This design was run with a modified .lib file in place of the original IHP SG13G2 PDK's. Gate delays, capacitances and power were changed (see the excerpt below), so these are not the results of the original IHP SG13G2. The PDK's .lef, .gds and wire RC files are unchanged.

<file path="config.mk">
export PLATFORM = ihp-sg13g2
export DESIGN_NAME = alu_arbiter
export DESIGN_NICKNAME = d
export VERILOG_FILES = /design/src/rtl/alu_pkg.sv /design/src/rtl/alu_arbiter_rr_arb2.sv /design/src/rtl/alu_arbiter.sv
export SDC_FILE = /design/constraint.sdc
export NUM_CORES = 1
export LEC_CHECK = 0
export BUFFER_PORTS_ARGS = -buffer_cell sg13g2_buf_2
export CORE_MARGIN = 24
export CORE_UTILIZATION = 50
export DETAILED_ROUTE_END_ITERATION = 8
export GPL_ROUTABILITY_DRIVEN = 0
export GPL_TIMING_DRIVEN = 0
export LIB_FILES = /design/modified/sg13g2_stdcell_typ_1p20V_25C.lib
export PLACE_DENSITY = 0.95
export SETUP_SLACK_MARGIN = 0.4
export SYNTH_ARGS = -nofsm -noshare
export SYNTH_HDL_FRONTEND = slang
export SYNTH_SLANG_ARGS = --single-unit
</file>
<file path="constraint.sdc">
create_clock -name clk -period 1.2 [get_ports clk]
set_clock_uncertainty 0.15 [all_clocks]
set_input_delay 0.06 -clock clk [delete_from_list [all_inputs] [get_ports clk]]
set_output_delay 0.06 -clock clk [all_outputs]
set_load 0.005 [all_outputs]
</file>
<file path="src/rtl/alu_pkg.sv">
// Shared opcodes and FSM encoding for the ALU arbiter.
package alu_pkg;

    localparam int unsigned OPW = 6;
    localparam logic [OPW-1:0] OP_ADD = 6'b100000;
    localparam logic [OPW-1:0] OP_SUB = 6'b100010;

    typedef enum logic [1:0] {
        IDLE = 2'd0,
        EXEC = 2'd1,
        RESP = 2'd2
    } state_t;

    function automatic logic is_alu_op(input logic [OPW-1:0] op);
        return (op == OP_ADD) || (op == OP_SUB);
    endfunction

endpackage

</file>
<file path="src/rtl/alu_arbiter_rr_arb2.sv">
// Two-input round-robin arbiter; ptr names the requester preferred on contention.
module rr_arb2 (
    input  logic       clk,
    input  logic       rst,
    input  logic [1:0] req,
    input  logic       advance,
    output logic [1:0] grant
);

    logic ptr;

    always_comb begin
        grant = '0;
        if (req == 2'b11) grant = ptr ? 2'b10 : 2'b01;
        else              grant = req;
    end

    // Granting 0 hands preference to 1 and vice versa.
    always_ff @(posedge clk or negedge rst) begin
        if (!rst)         ptr <= 1'b0;
        else if (advance) ptr <= grant[0];
    end

endmodule

</file>
<file path="src/rtl/alu_arbiter.sv">
// Shares one combinational ALU between two requesters with round-robin arbitration.
// Optional: ALU_OPCODE_CHECK_EN rejects non-ADD/SUB opcodes without using the ALU.
module alu_arbiter
    import alu_pkg::*;
#(
    parameter int unsigned WIDTH = 32
) (
    input  logic             clk,
    input  logic             rst,
    input  logic [1:0]       req_valid,
    output logic [1:0]       req_ready,
    input  logic [WIDTH-1:0] req0_in1,
    input  logic [WIDTH-1:0] req0_in2,
    input  logic [5:0]       req0_opcode,
    input  logic [WIDTH-1:0] req1_in1,
    input  logic [WIDTH-1:0] req1_in2,
    input  logic [5:0]       req1_opcode,
    output logic             resp_valid,
    input  logic             resp_ready,
    output logic             resp_id,
    output logic [WIDTH-1:0] resp_out,
    output logic             resp_zero,
    output logic             resp_err,
    output logic [WIDTH-1:0] alu_in1,
    output logic [WIDTH-1:0] alu_in2,
    output logic [5:0]       alu_opcode,
    input  logic [WIDTH-1:0] alu_out,
    input  logic             alu_zero
);

    state_t          state, state_nxt;
    logic [1:0]      grant;
    logic            granted, gid, id_q, op_ok, err_q;
    logic [WIDTH-1:0] sel_in1, sel_in2;
    logic [5:0]      sel_op;

    rr_arb2 u_arb (
        .clk     (clk),
        .rst     (rst),
        .req     ((state == IDLE) ? req_valid : 2'b00),
        .advance (granted),
        .grant   (grant)
    );

    assign granted   = |grant;
    assign gid       = grant[1];
    assign req_ready = grant;
    assign resp_err  = err_q;
    assign sel_in1   = gid ? req1_in1    : req0_in1;
    assign sel_in2   = gid ? req1_in2    : req0_in2;
    assign sel_op    = gid ? req1_opcode : req0_opcode;

`ifdef ALU_OPCODE_CHECK_EN
    assign op_ok = is_alu_op(sel_op);
`else
    assign op_ok = 1'b1;
`endif

    always_ff @(posedge clk or negedge rst) begin
        if (!rst) state <= IDLE;
        else      state <= state_nxt;
    end

    always_comb begin
        state_nxt = state;
        case (state)
            IDLE:    if (granted) state_nxt = op_ok ? EXEC : RESP;
            EXEC:    state_nxt = RESP;
            RESP:    if (resp_ready) state_nxt = IDLE;
            default: state_nxt = IDLE;
        endcase
    end

    always_ff @(posedge clk or negedge rst) begin
        if (!rst) begin
            id_q       <= 1'b0;
            alu_in1    <= '0;
            alu_in2    <= '0;
            alu_opcode <= '0;
            resp_valid <= 1'b0;
            resp_id    <= 1'b0;
            resp_out   <= '0;
            resp_zero  <= 1'b0;
            err_q      <= 1'b0;
        end else begin
            case (state)
                IDLE: if (granted) begin
                    id_q <= gid;
                    if (op_ok) begin
                        alu_in1    <= sel_in1;
                        alu_in2    <= sel_in2;
                        alu_opcode <= sel_op;
                    end else begin
                        // Rejected opcode: answer directly, ALU registers untouched.
                        resp_valid <= 1'b1;
                        resp_id    <= gid;
                        resp_out   <= '0;
                        resp_zero  <= 1'b1;
                        err_q      <= 1'b1;
                    end
                end
                EXEC: begin
                    resp_valid <= 1'b1;
                    resp_id    <= id_q;
                    resp_out   <= alu_out;
                    resp_zero  <= alu_zero;
                    err_q      <= 1'b0;
                end
                RESP: if (resp_ready) resp_valid <= 1'b0;
                default: ;
            endcase
        end
    end

endmodule

</file>
<file path="ihp-sg13g2_excerpts/config.mk">
# Excerpt of ihp-sg13g2/config.mk
# The design's config.mk overrides what is set with ?=.
export DONT_USE_CELLS += \
sg13g2_lgcp_1 \
sg13g2_sighold \
sg13g2_slgcp_1 \
sg13g2_dfrbp_2
export CORE_MARGIN ?= 17.5
export PLACE_DENSITY ?= 0.65
export MIN_ROUTING_LAYER    ?= Metal2
export MAX_ROUTING_LAYER    ?= Metal5
</file>
<file path="ihp-sg13g2_excerpts/tech.lef">
# Excerpt of ihp-sg13g2/lef/sg13g2_tech.lef
LAYER Metal1
  TYPE ROUTING ;
  DIRECTION HORIZONTAL ;
  PITCH 0.42 ;
  WIDTH 0.16 ;
END Metal1
LAYER Metal2
  TYPE ROUTING ;
  DIRECTION VERTICAL ;
  PITCH 0.48 ;
  WIDTH 0.20 ;
END Metal2
LAYER Metal3
  TYPE ROUTING ;
  DIRECTION HORIZONTAL ;
  PITCH 0.42 ;
  WIDTH 0.20 ;
END Metal3
LAYER Metal4
  TYPE ROUTING ;
  DIRECTION VERTICAL ;
  PITCH 0.48 ;
  WIDTH 0.20 ;
END Metal4
LAYER Metal5
  TYPE ROUTING ;
  DIRECTION HORIZONTAL ;
  PITCH 0.42 ;
  WIDTH 0.20 ;
END Metal5
# Excerpt of ihp-sg13g2/lef/sg13g2_stdcell.lef
SITE CoreSite
  CLASS CORE ;
  SIZE 0.48 BY 3.78 ;
END CoreSite
</file>
<file path="ihp-sg13g2_excerpts/setRC.tcl">
# Excerpt of ihp-sg13g2/setRC.tcl
# kohm/um and pF/um, for estimates until the routed wires are extracted.
set_layer_rc -layer Metal2 -resistance 2.53519E-03 -capacitance 1.69121E-04
set_layer_rc -layer Metal3 -resistance 1.54329E-03 -capacitance 1.82832E-04
set_layer_rc -layer Metal4 -resistance 6.31424E-04 -capacitance 1.66454E-04
set_layer_rc -layer Metal5 -resistance 6.84051E-04 -capacitance 8.57431E-05
set_wire_rc -signal -resistance 2.07259E-03 -capacitance 1.73072E-04
set_wire_rc -clock -resistance 2.48603E-03 -capacitance 1.44812E-04
</file>
<file path="ihp-sg13g2_excerpts/modified/cells.lib">
/* Modified .lib (not the original IHP SG13G2 values) */
/* An excerpt, not the whole library; the values are the modified ones that the flow read. Cells:
   for some kinds of gate, the type with the most total area after synthesis of run 1. It also
   covers part of the worst setup path after synthesis of run 1. Some of that path's arcs have their
   delay table, with only the index points near the path's slews and loads. Of an arc's conditions,
   only those that set its delay on the path are kept. The other tables are samples, cut to their
   first index points. Everything else is left out. */
/* /design/modified/sg13g2_stdcell_typ_1p20V_25C.lib (modified) */
library (sg13g2_stdcell_typ_1p20V_25C) {
  delay_model : table_lookup;
  capacitive_load_unit (1,pf);
  leakage_power_unit : "1pW";
  time_unit : "1ns";
  voltage_unit : "1V";
  input_threshold_pct_fall : 50;
  input_threshold_pct_rise : 50;
  nom_voltage : 1.2;
  output_threshold_pct_fall : 50;
  output_threshold_pct_rise : 50;
  slew_lower_threshold_pct_fall : 20;
  slew_lower_threshold_pct_rise : 20;
  slew_upper_threshold_pct_fall : 80;
  slew_upper_threshold_pct_rise : 80;
  power_lut_template (POWER_7x7ds1) {
    variable_1 : input_transition_time;
    variable_2 : total_output_net_capacitance;
  }
  lu_table_template (TIMING_DELAY_7x7ds1) {
    variable_1 : input_net_transition;
    variable_2 : total_output_net_capacitance;
  }
  power_lut_template (passive_POWER_7x1ds1) {
    variable_1 : input_transition_time;
  }
  cell (sg13g2_a22oi_1) {
    area : 10.8486;
    cell_leakage_power : 184.69;
    pin (Y) {
      direction : "output";
      function : "!((A1*A2)+(B1*B2))";
      timing () {
        related_pin : "B2";
        timing_sense : negative_unate;
        timing_type : combinational;
        when : "(A1 * !A2)";
        cell_rise (TIMING_DELAY_7x7ds1) {
          index_1 ("0.0186, 0.0966");
          index_2 ("0.001, 0.0234");
          values ( \
            "0.0293261, 0.108775", \
            "0.046031, 0.129992" \
          );
        }
      }
      internal_power () {
        related_pin : "B2";
        rise_power (POWER_7x7ds1) {
          index_1 ("0.0186, 0.0966");
          index_2 ("0.001, 0.0234, 0.039");
          values ( \
            "0.00191554, 0.00209642, 0.00208769", \
            "0.00171952, 0.00192904, 0.00197376" \
          );
        }
      }
    }
    pin (A1) {
      direction : "input";
      capacitance : 0.00276221;
    }
    pin (A2) {
      direction : "input";
      capacitance : 0.00275516;
    }
    pin (B1) {
      direction : "input";
      capacitance : 0.0027037;
    }
    pin (B2) {
      direction : "input";
      capacitance : 0.0026837;
    }
  }
  cell (sg13g2_and3_1) {
    area : 12.7008;
    cell_leakage_power : 114.396;
    pin (X) {
      direction : "output";
      function : "(A*B*C)";
      timing () {
        related_pin : "A";
        timing_sense : positive_unate;
        timing_type : combinational;
        cell_rise (TIMING_DELAY_7x7ds1) {
          index_1 ("0.0186, 0.0966");
          index_2 ("0.001, 0.0234, 0.039");
          values ( \
            "0.0827084, 0.152267, 0.192713", \
            "0.111964, 0.181993, 0.222703" \
          );
        }
      }
    }
    pin (A) {
      direction : "input";
      capacitance : 0.00273858;
    }
    pin (B) {
      direction : "input";
      capacitance : 0.00271556;
    }
    pin (C) {
      direction : "input";
      capacitance : 0.00272428;
    }
  }
  cell (sg13g2_buf_4) {
    area : 14.5152;
    pin (X) {
      direction : "output";
      function : "A";
      timing () {
        related_pin : "A";
        timing_sense : positive_unate;
        timing_type : combinational;
        cell_fall (TIMING_DELAY_7x7ds1) {
          index_1 ("0.0186, 0.0966");
          index_2 ("0.001, 0.0936, 0.156");
          values ( \
            "0.0330956, 0.0671224, 0.0858913", \
            "0.0529179, 0.0874792, 0.106331" \
          );
        }
      }
    }
    pin (A) {
      direction : "input";
      capacitance : 0.00336896;
    }
  }
  cell (sg13g2_buf_8) {
    area : 23.5872;
    cell_leakage_power : 574.933;
    pin (X) {
      direction : "output";
      function : "A";
    }
    pin (A) {
      direction : "input";
      capacitance : 0.00779486;
    }
  }
  cell (sg13g2_dfrbpq_1) {
    area : 48.9888;
    cell_leakage_power : 597.304;
    pin (Q) {
      direction : "output";
      function : "IQ";
      timing () {
        related_pin : "CLK";
        timing_sense : non_unate;
        timing_type : rising_edge;
        cell_fall (TIMING_DELAY_7x7ds1) {
          index_1 ("0.0186, 0.0966");
          index_2 ("0.001, 0.0234, 0.039");
          values ( \
            "0.0956567, 0.129653, 0.151113", \
            "0.118974, 0.153049, 0.174594" \
          );
        }
      }
    }
    pin (CLK) {
      direction : "input";
      capacitance : 0.00318513;
      internal_power () {
        rise_power (passive_POWER_7x1ds1) {
          index_1 ("0.0186, 0.0966");
          values ( \
            "0.00718042, 0.00692933" \
          );
        }
      }
    }
    pin (D) {
      direction : "input";
      capacitance : 0.00163256;
    }
    pin (RESET_B) {
      direction : "input";
      capacitance : 0.00584966;
    }
    ff (IQ,IQN) {
      clear : "RESET_B'";
      clocked_on : "CLK";
      next_state : "D";
    }
  }
  cell (sg13g2_inv_1) {
    area : 5.4432;
    cell_leakage_power : 90.7246;
    pin (Y) {
      direction : "output";
      function : "!(A)";
    }
    pin (A) {
      direction : "input";
      capacitance : 0.00312552;
    }
  }
  cell (sg13g2_inv_8) {
    area : 18.144;
    pin (Y) {
      direction : "output";
      function : "!(A)";
      timing () {
        related_pin : "A";
        timing_sense : negative_unate;
        timing_type : combinational;
        cell_rise (TIMING_DELAY_7x7ds1) {
          index_1 ("0.0186, 0.0966");
          index_2 ("0.001, 0.1872, 0.312");
          values ( \
            "0.0119221, 0.0617784, 0.0934984", \
            "0.0219362, 0.0927209, 0.125724" \
          );
        }
      }
    }
    pin (A) {
      direction : "input";
      capacitance : 0.0244713;
    }
  }
  cell (sg13g2_mux2_1) {
    area : 18.144;
    cell_leakage_power : 197.071;
    pin (X) {
      direction : "output";
      function : "(!S*A0)+(S*A1)";
      timing () {
        related_pin : "A0";
        timing_sense : positive_unate;
        timing_type : combinational;
        cell_rise (TIMING_DELAY_7x7ds1) {
          index_1 ("0.0186, 0.0966, 0.174");
          index_2 ("0.001, 0.0234, 0.039");
          values ( \
            "0.037326, 0.070691, 0.0916632", \
            "0.0541046, 0.0876269, 0.108645", \
            "0.0655224, 0.0994666, 0.120552" \
          );
        }
      }
      internal_power () {
        related_pin : "S";
        rise_power (POWER_7x7ds1) {
          index_1 ("0.0186, 0.0966");
          index_2 ("0.001, 0.0234");
          values ( \
            "0.00762449, 0.00794419", \
            "0.00754776, 0.00785125" \
          );
        }
      }
    }
    pin (A0) {
      direction : "input";
      capacitance : 0.00250249;
    }
    pin (A1) {
      direction : "input";
      capacitance : 0.00259615;
    }
    pin (S) {
      direction : "input";
      capacitance : 0.00454528;
    }
  }
  cell (sg13g2_nand2_1) {
    area : 7.2576;
    cell_leakage_power : 59.3093;
    pin (Y) {
      direction : "output";
      function : "!(A*B)";
    }
    pin (A) {
      direction : "input";
      capacitance : 0.00328996;
    }
    pin (B) {
      direction : "input";
      capacitance : 0.00339506;
    }
  }
  cell (sg13g2_nand3_1) {
    area : 9.072;
    pin (Y) {
      direction : "output";
      function : "!(A*B*C)";
      timing () {
        related_pin : "C";
        timing_sense : negative_unate;
        timing_type : combinational;
        cell_fall (TIMING_DELAY_7x7ds1) {
          index_1 ("0.0186, 0.0966");
          index_2 ("0.001, 0.0234");
          values ( \
            "0.0302901, 0.102032", \
            "0.0439332, 0.118594" \
          );
        }
      }
    }
    pin (A) {
      direction : "input";
      capacitance : 0.00328294;
    }
    pin (B) {
      direction : "input";
      capacitance : 0.00343082;
    }
    pin (C) {
      direction : "input";
      capacitance : 0.00339625;
    }
  }
  cell (sg13g2_nor2_2) {
    area : 10.8864;
    cell_leakage_power : 204.009;
    pin (Y) {
      direction : "output";
      function : "!(A+B)";
      timing () {
        related_pin : "B";
        timing_sense : negative_unate;
        timing_type : combinational;
        cell_rise (TIMING_DELAY_7x7ds1) {
          index_1 ("0.0186, 0.0966");
          index_2 ("0.001, 0.0234");
          values ( \
            "0.0264018, 0.0844196", \
            "0.0438472, 0.113256" \
          );
        }
      }
    }
    pin (A) {
      direction : "input";
      capacitance : 0.00545512;
    }
    pin (B) {
      direction : "input";
      capacitance : 0.00526806;
    }
  }
  cell (sg13g2_or2_1) {
    area : 9.072;
    cell_leakage_power : 126.385;
    pin (X) {
      direction : "output";
      function : "(A+B)";
      timing () {
        related_pin : "A";
        timing_sense : positive_unate;
        timing_type : combinational;
        cell_rise (TIMING_DELAY_7x7ds1) {
          index_1 ("0.0186, 0.0966, 0.174");
          index_2 ("0.001, 0.0234, 0.039");
          values ( \
            "0.0394567, 0.0856387, 0.116042", \
            "0.0654713, 0.11202, 0.14246", \
            "0.0822479, 0.129405, 0.159816" \
          );
        }
      }
    }
    pin (A) {
      direction : "input";
      capacitance : 0.00244406;
    }
    pin (B) {
      direction : "input";
      capacitance : 0.00227415;
    }
  }
  cell (sg13g2_tielo) {
    area : 7.2576;
    cell_leakage_power : 41.6506;
    pin (L_LO) {
      direction : "output";
      function : "0";
    }
  }
}
</file>
# results with the modified .lib
---- The excerpt's cells in the synthesized netlist of run 1 ----
cells by type
  cell                          count  total area (um^2)
  dfrbpq_1                      109    5339.8
  a22oi_1                       70     759.4
  mux2_1                        34     616.9
  nand2_1                       72     522.5
  inv_1                         74     402.8
  buf_8                         7      165.1
  inv_8                         1      18.1
  buf_4                         1      14.5
  and3_1                        1      12.7
  nor2_2                        1      10.9
  nand3_1                       1      9.1
  or2_1                         1      9.1
  tielo                         1      7.3
  types not in the excerpt (8)  107    945.3
  all cells                     480    8833.5

---- Slew, load and delay along the worst setup path after synthesis of run 1 ----
No wires, ideal clock.
start of the path
  path kind ............................... reg2reg
  clock arrival at the launching flip-flop .. 0.0000 ns
arc by arc
  cell      pins      transitions   input slew (ns)  fanout  load capacitance (pF)  arc delay (ns)
  dfrbpq_1  CLK to Q  rise to fall  0.0000           5       0.0168                 0.1141
  nor2_2    B to Y    fall to rise  0.0371           3       0.0099                 0.0546
  nand3_1   C to Y    rise to fall  0.0521           1       0.0032                 0.0434
  buf_4     A to X    fall to fall  0.0284           8       0.0383                 0.0493
  inv_8     A to Y    fall to rise  0.0232           9       0.0610                 0.0290
  buf_8     A to X    rise to rise  0.0284           10      0.0294                 0.0380
  a21oi_1   A2 to Y   rise to fall  0.0151           1       0.0026                 0.0296
  a22oi_1   B2 to Y   fall to rise  0.0215           1       0.0016                 0.0322
end of the path
  arrival ................................. 0.3902 ns
  required time ........................... 0.9758 ns
  setup slack ............................. 0.5856 ns

# results with the modified .lib
==> impl_metrics.yaml, run 1 <==
power_and_ir_drop:
  leakage_nw: 276
  power.density_mw_per_mm2: 841
  irDropWorstVdd_mv: 27.7
route:
  drtIter0Drc: 1024
  routed_via_density: 7.14
  num_vias: 7399
  ant_nets: 0
  first_pass_iters: 5
  wl_um: 49400
  drc: 0
  wl_per_cell_um: 47.6
clock_network:
  cts_sinks: 109
  cts_buffer_depth: 2
  clock_latency_ns: 0.16
  cts_tree: "done"
  root_buffer: "buf_4"
  cts_max_level: 4
  cts_buffers: 17
  clk_pin_slew_ns: 0.02
die:
  die-area_mm2: 0.0327
  initial_utilization: 0.519
  pin_count: 286
  core-area_mm2: 0.0170
  die_w_um: 181
  rows: 34
  die_y_um: 181
  taps: 0
synthesis:
  ys_top_cells_by_count: "dfrbpq_1 (109), inv_1 (74), a21oi_1 (73)"
  synth-seq-area-share: 0.604
  ys_ff_latch: 109
  syn_avg_cell_area_um2: 18.4
  netlist_area_mm2: 0.00884
  synth_area_leaders: "dfrbpq_1 (60%), a22oi_1 (8.6%), a21oi_1 (7.5%)"
  synth.distinct_cells: 21
  synth_top_cell_area_share: 0.604
  syn_nets: 658
  syn-instance-count: 480
  yosysTopAreaCell: "dfrbpq_1"
  synthFlopType: "dfrbpq_1"
  yosysMostFrequentCell: "dfrbpq_1"
  yosys_warnings: 1
worst_setup_path:
  cp.required_ns: 1.13
  r2r_slack_ns: 0.29
  cp.arrival_ns: 0.83
  cp-start-kind: "flop"
  crit_fanout: 8
  critPathTopFamily: "buffers and inverters"
  crit_chain: "nor2_2, buf_1, nand3_1, buf_8, inv_8, buf_16, buf_16, buf_16, buf_16, buf_1, a21oi_2, a22oi_1"
  crit_buf_inv: 8
  slowest_stage: "dfrbpq_2"
  slowest_delay_ns: 0.12
  cpMostUsedCell: "buf_16"
  critPathCaptureType: "flop"
  crit_type: "reg2reg"
grt:
  grt_pass1_vias: 6295
  antenna_found_initial: 0
  grt_first_pass_wirelength_um: 56900
  grt_max_degree: 17
  grt-ovfl-total: 0
  grt_usage: 0.161
sta:
  finalHoldViolCount: 0
  fmax_mhz: 1100
  setup_viol: 0
  period_minus_slack_ns: 0.908
  tightest_slew_ns: 0.180
  report.final.slew_viol_count: 0
  hold_slack_ns: 0.0263
  rsz0062_at_grt: "yes"
  fin_tns_setup_ns: 0
  drv_fanout: 1
  max_slew_margin: 0.928
  min_period_over_period: 0.757
finish:
  n_fill_cell: 184
  fin_nets: 1213
  area_delta_synth_final_pct: 86.8
  num_antenna_cells: 0
  drive_gt1_frac: 0.409
status:
  status: "finished, violations left"
  violations: "fanout limit"
placed_design:
  io_buffer_count: 284
  dp_hpwl_um: 23200
job:
  cap_violations: 0
hold_path:
  hp-class: "reg2reg"
[worst register-to-register path, stage by stage (launching register included)]
cell and delay (ns):
dfrbpq_2 0.12, nor2_2 0.08, buf_1 0.05, nand3_1 0.06
buf_8 0.05, inv_8 0.02, buf_16 0.04, buf_16 0.03
buf_16 0.03, buf_16 0.04, buf_1 0.04, a21oi_2 0.03
a22oi_1 0.07
[cell type report]
class,count,area (um^2),share of cell area
Buffer,36,642,0.0389
Clock buffer,20,435,0.0264
Inverter,75,421,0.0255
Multi-Input combinational cell,259,2910,0.176
Sequential cell,109,5340,0.324
Tie cell,1,7.26,0.000440
Timing Repair Buffer,536,6750,0.409
[cells by family (layout without fill, tap and decap cells)]
family,after synthesis,after routing,share of synthesized area
AOI/OAI and AO/OA,144,144,0.162
other,1,1,0.000822
buffers and inverters,111,667,0.0937
muxes,34,34,0.0698
DFF,109,109,0.604
and+or+nand+nor,81,81,0.0688
[worst paths after layout]
check                       startpoint       endpoint  depth (start not counted)
max                           state[1]     alu_in2[8]                         12
min                        resp_out[6]    resp_out[6]                          1
max reg2reg                   state[1]     alu_in2[8]                         12
min reg2reg                resp_out[6]    resp_out[6]                          1
max in group asynchronous          rst   resp_out[20]                          6
min in group asynchronous          rst  alu_opcode[4]                          3
[repair_timing]
| action | 4_1_cts | 5_1_grt |
|---|---|---|
| setup buffers | 8 | 17 |
| cloned | 0 | 0 |
| pin swaps | 3 | 67 |
| hold buffers | 169 | 7 |
| resized for setup | 12 | 153 |
| hold endpoints to repair | 108 | 7 |
| endpoints found under the setup margin | 72 | 106 |
[per-stage QoR]
step / power, mW / util / worst slack (ns) / instance area [um^2] / cells
after floorplan: 7.32 / - / 0.586 / 8840 / 480
after global placement: 9.17 / 0.670 / 0.0992 / 11400 / 764
after detailed placement: 9.61 / 0.692 / 0.237 / 11800 / 815
after CTS: 11.5 / 0.887 / 0.389 / 15100 / 1012
after global routing: 14.3 / 0.970 / 0.251 / 16500 / 1036
final: 13.9 / 0.970 / 0.292 / 16500 / 1036
[registers in the layout, indices dropped and copies added (netlist names)]
register    flops
id_q            1
resp_valid      1
state           2
alu_in1        32
alu_opcode      6
resp_zero       1
resp_out       32
resp_id         1
alu_in2        32
u_arb.ptr       1
[power breakdown]
part / switching [mW] / total [mW] / internal, mW
clock: 1.06 / 1.71 / 0.647
combinational: 3.95 / 6.45 / 2.51
sequential: 0.900 / 5.72 / 4.82
total: 5.90 / 13.9 / 7.97
[routing by layer]
layer / up-vias / routed length (um) / GRT usage
Metal1: 2819 / - / -
Metal2: 3638 / 22000 / 0.423
Metal3: 907 / 18400 / 0.214
Metal4: 35 / 8880 / 0.0353
Metal5: - / 153 / 0
[placed cells by master, fill, tap and decap left out]
| master | count |
|---|---|
| nor2b_2 | 1 |
| a21oi_1 | 29 |
| tielo | 1 |
| nor2_2 | 1 |
| buf_16 | 20 |
| a21oi_2 | 44 |
| buf_4 | 15 |
| nor2_1 | 1 |
| mux2_1 | 34 |
| inv_1 | 74 |
| a22oi_1 | 70 |
| buf_1 | 42 |
| inv_8 | 1 |
| dfrbpq_1 | 107 |
| nand2b_1 | 2 |
| dlygate4sd3_1 | 176 |
| nand2_2 | 1 |
| buf_2 | 308 |
| dfrbpq_2 | 2 |
| and3_1 | 1 |
| or2_1 | 1 |
| nand3_1 | 1 |
| buf_8 | 31 |
| a21o_1 | 1 |
| nor3_1 | 1 |
| nand2_1 | 71 |
No activity file was read; power rests on OpenSTA's default activity.
==> run 2: changes to the inputs <==
CORE_UTILIZATION = 42   (was 50)
PLACE_DENSITY = 0.88   (was 0.95)
clock period = 0.8 ns   (was 1.2 ns; I/O delays follow)
# results with the modified .lib
==> run 2 against run 1 <==
Compared with the run above: largest cell class unchanged; via count decreased by 2.0%; the run ends with hold timing, fanout limit, setup timing unresolved; maximum frequency decreased by 0.96%; wire length decreased by 2.6%; flip-flop and latch count unchanged; clock-buffer cell count unchanged; clock power increased by 110%; setup slack got worse by 0.41 ns; cell count increased by 6.9%; register-to-register slack got worse by 0.41 ns.
==> impl_metrics.yaml, run 2 (synthesis gave the netlist of run 1 again) <==
worst_setup_path:
  crit_fanout: 2
  cpMostUsedCell: "buf_1"
  cp-start-kind: "flop"
  critPathCaptureType: "flop"
  slowest_stage: "dfrbpq_2"
  cp.required_ns: 0.71
  cp.arrival_ns: 0.83
  critPathTopFamily: "buffers and inverters"
  crit_chain: "buf_2, buf_1, buf_1, buf_1, buf_1, buf_1, buf_2, buf_1, buf_1, buf_1, nor3_2, or2_1"
  crit_type: "reg2reg"
  slowest_delay_ns: 0.11
  crit_buf_inv: 10
route:
  num_vias: 7251
  drtIter0Drc: 866
  ant_nets: 0
  first_pass_iters: 4
  dr_wl_metal3_um: 17500
  metal4_length_um: 7190
  wl_um: 48100
  wl_per_cell_um: 43.4
  drc: 0
  routed_via_density: 6.54
  wl_metal2_um: 23200
sta:
  report.final.slew_viol_count: 0
  setup_viol: 44
  hold_slack_ns: -0.154
  max_slew_margin: 0.961
  tightest_slew_ns: 0.0986
  min_period_over_period: 1.15
  rsz0062_at_grt: "yes"
  fmax_mhz: 1090
  finalHoldViolCount: 75
  period_minus_slack_ns: 0.917
  fin_ws_ns: -0.117
  drv_fanout: 1
status:
  violations: "hold timing, fanout limit, setup timing"
  status: "finished, violations left"
finish:
  n_fill_cell: 352
  largest_registers: "alu_in1 (32), alu_in2 (32), resp_out (32)"
  layout_commonest_cell: "buf_2"
  final_area_mm2: 0.0188
  final_util: 0.927
  drive_gt1_frac: 0.520
  final_cell_mix: "buf_2 (287), buf_1 (152), dlygate4sd3_1 (83)"
  seqCellArea_mm2: 0.00542
  area_delta_synth_final_pct: 113
  fin_nets: 1285
  multiInputGateArea_mm2: 0.00316
  num_antenna_cells: 0
placed_design:
  dp_hpwl_um: 23100
  pre_cts_ws_ns: -0.151
  post_dp_cell_area_mm2: 0.0120
  io_buffer_count: 284
hold_path:
  hp-class: "in2reg"
grt:
  antenna_found_initial: 0
  grt_pass1_vias: 6091
  grt_first_pass_wirelength_um: 52400
  grt_max_degree: 17
  grt_usage: 0.131
  grt-ovfl-total: 0
die:
  initial_utilization: 0.436
  taps: 0
  core-area_mm2: 0.0203
  die-area_mm2: 0.0373
  die_w_um: 193
  rows: 37
  pin_count: 286
  die_y_um: 193
clock_network:
  cts_sinks: 109
  cts_buffer_depth: 2
  clock_latency_ns: 0.14
  cts_tree: "done"
  clk_pin_slew_ns: 0.02
  cts_max_level: 4
  root_buffer: "buf_8"
  cts_buffers: 17
power_and_ir_drop:
  irDropWorstVdd_mv: 31.7
  leakage_nw: 363
  power.density_mw_per_mm2: 1360
job:
  cap_violations: 0
[run 2: cell count changes in the layout (fill, tap and decap cells not counted), moves of 14 or more]
cell,change
buf_1,+110
dlygate4sd3_1,-93
buf_16,+53
dfrbpq_1,-42
dfrbpq_2,+42
a21oi_1,-27
a21oi_2,+27
nand2_1,-26
nand2_2,+26
buf_2,-21
buf_8,+14
[run 2: final timing paths]
| kind | from | to | slack (ns) | cells past startpoint |
|---|---|---|---|---|
| hold / removal | req0_opcode[3] | alu_opcode[3] | -0.15 | 3 |
| max in group asynchronous | rst | alu_in1[17] | 0.40 | 5 |
| hold reg to reg | alu_in1[17] | alu_in1[17] | 0.03 | 2 |
| setup / recovery | state[0] | state[1] | -0.12 | 12 |
| min in group asynchronous | rst | resp_out[29] | -0.04 | 3 |
| setup reg to reg | state[0] | state[1] | -0.12 | 12 |
[run 2: repair_timing]
| item | CTS | global route |
|---|---|---|
| endpoints found under the setup margin | 310 | 257 |
| resized for setup | 195 | 222 |
| setup buffers | 115 | 73 |
| pin swaps | 31 | 123 |
| hold endpoints to repair | 118 | 76 |
| hold buffers | 77 | 6 |
[run 2: routing by layer]
metal   GRT usage  share of wire
Metal2      0.355           0.48
Metal3      0.178           0.36
Metal4     0.0144           0.15
Metal5          0         0.0038
[run 2: through the flow]
step	cells	TNS (ns)	hold WS (ns)	power, mW
2_1_floorplan	480	0	-0.0551	11.2
3_3_place_gp	764	-29.41	-0.0197	14.1
3_5_place_dp	817	-6.45	-0.0178	14.6
4_1_cts	1029	0	-0.159	20.7
5_1_grt	1108	-1.62	-0.159	26.6
6_report	1108	-0.546	-0.154	25.6
[run 2: cell type report]
type,instances,area share
sequential,109,0.288
tie,1,0.000386
timing repair buffer,608,0.419
inverter,75,0.0231
multi-input combinational,259,0.168
clock buffer,20,0.0422
buffer,36,0.0588
[run 2: tightest hold or removal path, cell delays in order]
cell and delay [ns]:
buf_2 0.03, nand2_2 0.01, a22oi_1 0.02
[run 2: where the power goes]
group | internal, mW | switching [mW] | total, mW
combinational | 6.32 | 7.11 | 13.4
sequential | 7.36 | 1.14 | 8.50
clock | 1.84 | 1.82 | 3.66
==> run 3: changes to the inputs <==
CORE_ASPECT_RATIO = 1.1   (was default)
# results with the modified .lib
==> run 3 against run 2 <==
Compared with the run above: the flow finishes with violations (hold timing, fanout limit); non-clock buffer count is 12 lower; die area is essentially flat; clock power grew 3%; combinational power fell by 9%; wire length shrank 11%; critical endpoint is now alu_in2[27]; largest cell class unchanged; largest power group unchanged.
==> impl_metrics.yaml, run 3 (synthesis gave the netlist of run 1 again) <==
sta:
  fin_tns_setup_ns: 0
  period_minus_slack_ns: 0.787
  hold_slack_ns: -0.154
  rsz0062_at_grt: "yes"
  report.final.slew_viol_count: 0
  fmax_mhz: 1270
  max_slew_margin: 0.963
  setup_viol: 0
  min_period_over_period: 0.983
  drv_fanout: 1
  tightest_slew_ns: 0.0936
  fin_ws_ns: 0.0134
  finalHoldViolCount: 78
hold_path:
  holdCritStartpoint: "req0_in2[8]"
  whs_endpoint: "alu_in2[8]"
  min_path_cells: 3
  hp-class: "in2reg"
die:
  initial_utilization: 0.434
  die_w_um: 186
  taps: 0
  core-area_mm2: 0.0204
  pin_count: 286
  rows: 39
  die_y_um: 200
  die-area_mm2: 0.0373
worst_setup_path:
  timing.rr.end: "alu_in2[27]"
  r2r_slack_ns: 0.01
  cp-start-kind: "flop"
  r2r_cells: 9
  critPathCaptureType: "flop"
  rr_startpoint: "state[1]"
  cp.arrival_ns: 0.69
  cp.required_ns: 0.70
  crit_fanout: 8
  crit_type: "reg2reg"
finish:
  final_area_mm2: 0.0180
  seqCellArea_mm2: 0.00542
  fin_nets: 1273
  fin_cells: 1107
  num_antenna_cells: 0
  n_fill_cell: 536
  largest_registers: "alu_in1 (32), alu_in2 (32), resp_out (32)"
  final_cell_mix: "buf_2 (291), buf_1 (173), dlygate4sd3_1 (80)"
  drive_gt1_frac: 0.473
  area_delta_synth_final_pct: 104
  multiInputGateArea_mm2: 0.00300
  layout_commonest_cell: "buf_2"
grt:
  grt_use_metal2: 0.346
  grt-ovfl-total: 0
  grtUsagemetal4: 0.0156
  grt_first_pass_wirelength_um: 52400
  grt_pass1_vias: 6195
  antenna_found_initial: 0
  busiest_layer: "Metal2"
  metal3_usage: 0.180
  grt_usage: 0.130
  grt_max_degree: 17
placed_design:
  dp_cells: 816
  io_buffer_count: 284
  pre_cts_ws_ns: -0.138
  post_dp_cell_area_mm2: 0.0120
  dp_hpwl_um: 23000
route:
  num_vias: 6803
  routed_via_density: 6.15
  drtIter0Drc: 759
  wl_um: 42900
  drc: 0
  ant_nets: 0
  first_pass_iters: 5
  wl_per_cell_um: 38.7
power_and_ir_drop:
  intPower_mw: 15.1
  p_switching_mw: 9.25
  p_seq_frac: 0.344
  switching_share: 0.380
  irDropWorstVdd_mv: 25.0
  pwr-share-comb: 0.501
  total_power_mw: 24.3
  leakage_nw: 363
  clockPowerShare: 0.155
  power.density_mw_per_mm2: 1350
clock_network:
  cts_buffer_depth: 2
  cts_tree: "done"
  cts_buffers: 17
  cts_sinks: 109
  clock_latency_ns: 0.14
  cts_max_level: 4
  root_buffer: "buf_8"
  clk_pin_slew_ns: 0.01
job:
  cap_violations: 0
status:
  violations: "hold timing, fanout limit"
  status: "finished, violations left"
[run 3: cell types whose count changed in the layout (fill, tap and decap cells not counted), sizes merged]
cell,before,now
buf,581,583
dlygate4sd3,83,80
[run 3: power groups by stage]
stage          clock network (mW)  logic [mW]  registers (mW)
6_report                     3.77        12.2            8.37
5_1_grt                      3.97        13.0            8.51
4_1_cts                      3.67        9.73            7.96
3_5_place_dp                    0        6.60            8.06
3_3_place_gp                    0        6.14            7.97
2_1_floorplan                   0        3.21            8.03
[run 3: per-layer routing]
layer,wire length [um],up-vias
Metal1,-,2956
Metal2,22200,3332
Metal5,40,-
Metal4,4750,4
Metal3,15900,511
[run 3: per-stage QoR]
| step | hold WS (ns) | utilization |
|---|---|---|
| floorplan | -0.0551 | - |
| global placement | -0.0215 | 0.568 |
| detailed placement | -0.0183 | 0.587 |
| CTS | -0.160 | 0.813 |
| global route | -0.164 | 0.883 |
| finish | -0.154 | 0.883 |
[run 3: area by class of cell]
type                            count  area share
Timing Repair Buffer              596       0.402
Sequential cell                   109       0.301
Multi-Input combinational cell    259       0.167
Buffer                             36      0.0578
Clock buffer                       31      0.0485
Inverter                           75      0.0238
Tie cell                            1    0.000403
[run 3: worst max-delay path by stage]
stage,depth (start not counted),to,slack (ns),startpoint
after floorplan,7,alu_in1[22],0.19,state[1]
after global placement,1,alu_in2[21],-0.32,rst
after detailed placement,9,alu_in2[28],-0.14,state[1]
after CTS,7,req_ready[1],0.07,state[0]
after global routing,9,alu_in2[27],-0.02,state[1]
final,9,alu_in2[27],0.01,state[1]
[run 3: timing repair]
| item | 4_1_cts | 5_1_grt |
|---|---|---|
| endpoints found under the setup margin | 312 | 232 |
| setup buffers | 120 | 60 |
| endpoints found under the hold margin | 124 | 83 |
| gates resized for setup | 214 | 114 |
| hold buffers | 74 | 6 |
| pin swaps | 38 | 72 |
[run 3: critical path: stages, from the launching register on]
cell and delay (ns):
dfrbpq_2 0.12, nor2_2 0.08, nand3_1 0.06, buf_8 0.05, inv_8 0.02, buf_16 0.04
buf_8 0.04, buf_16 0.03, a21oi_1 0.05, a22oi_1 0.08
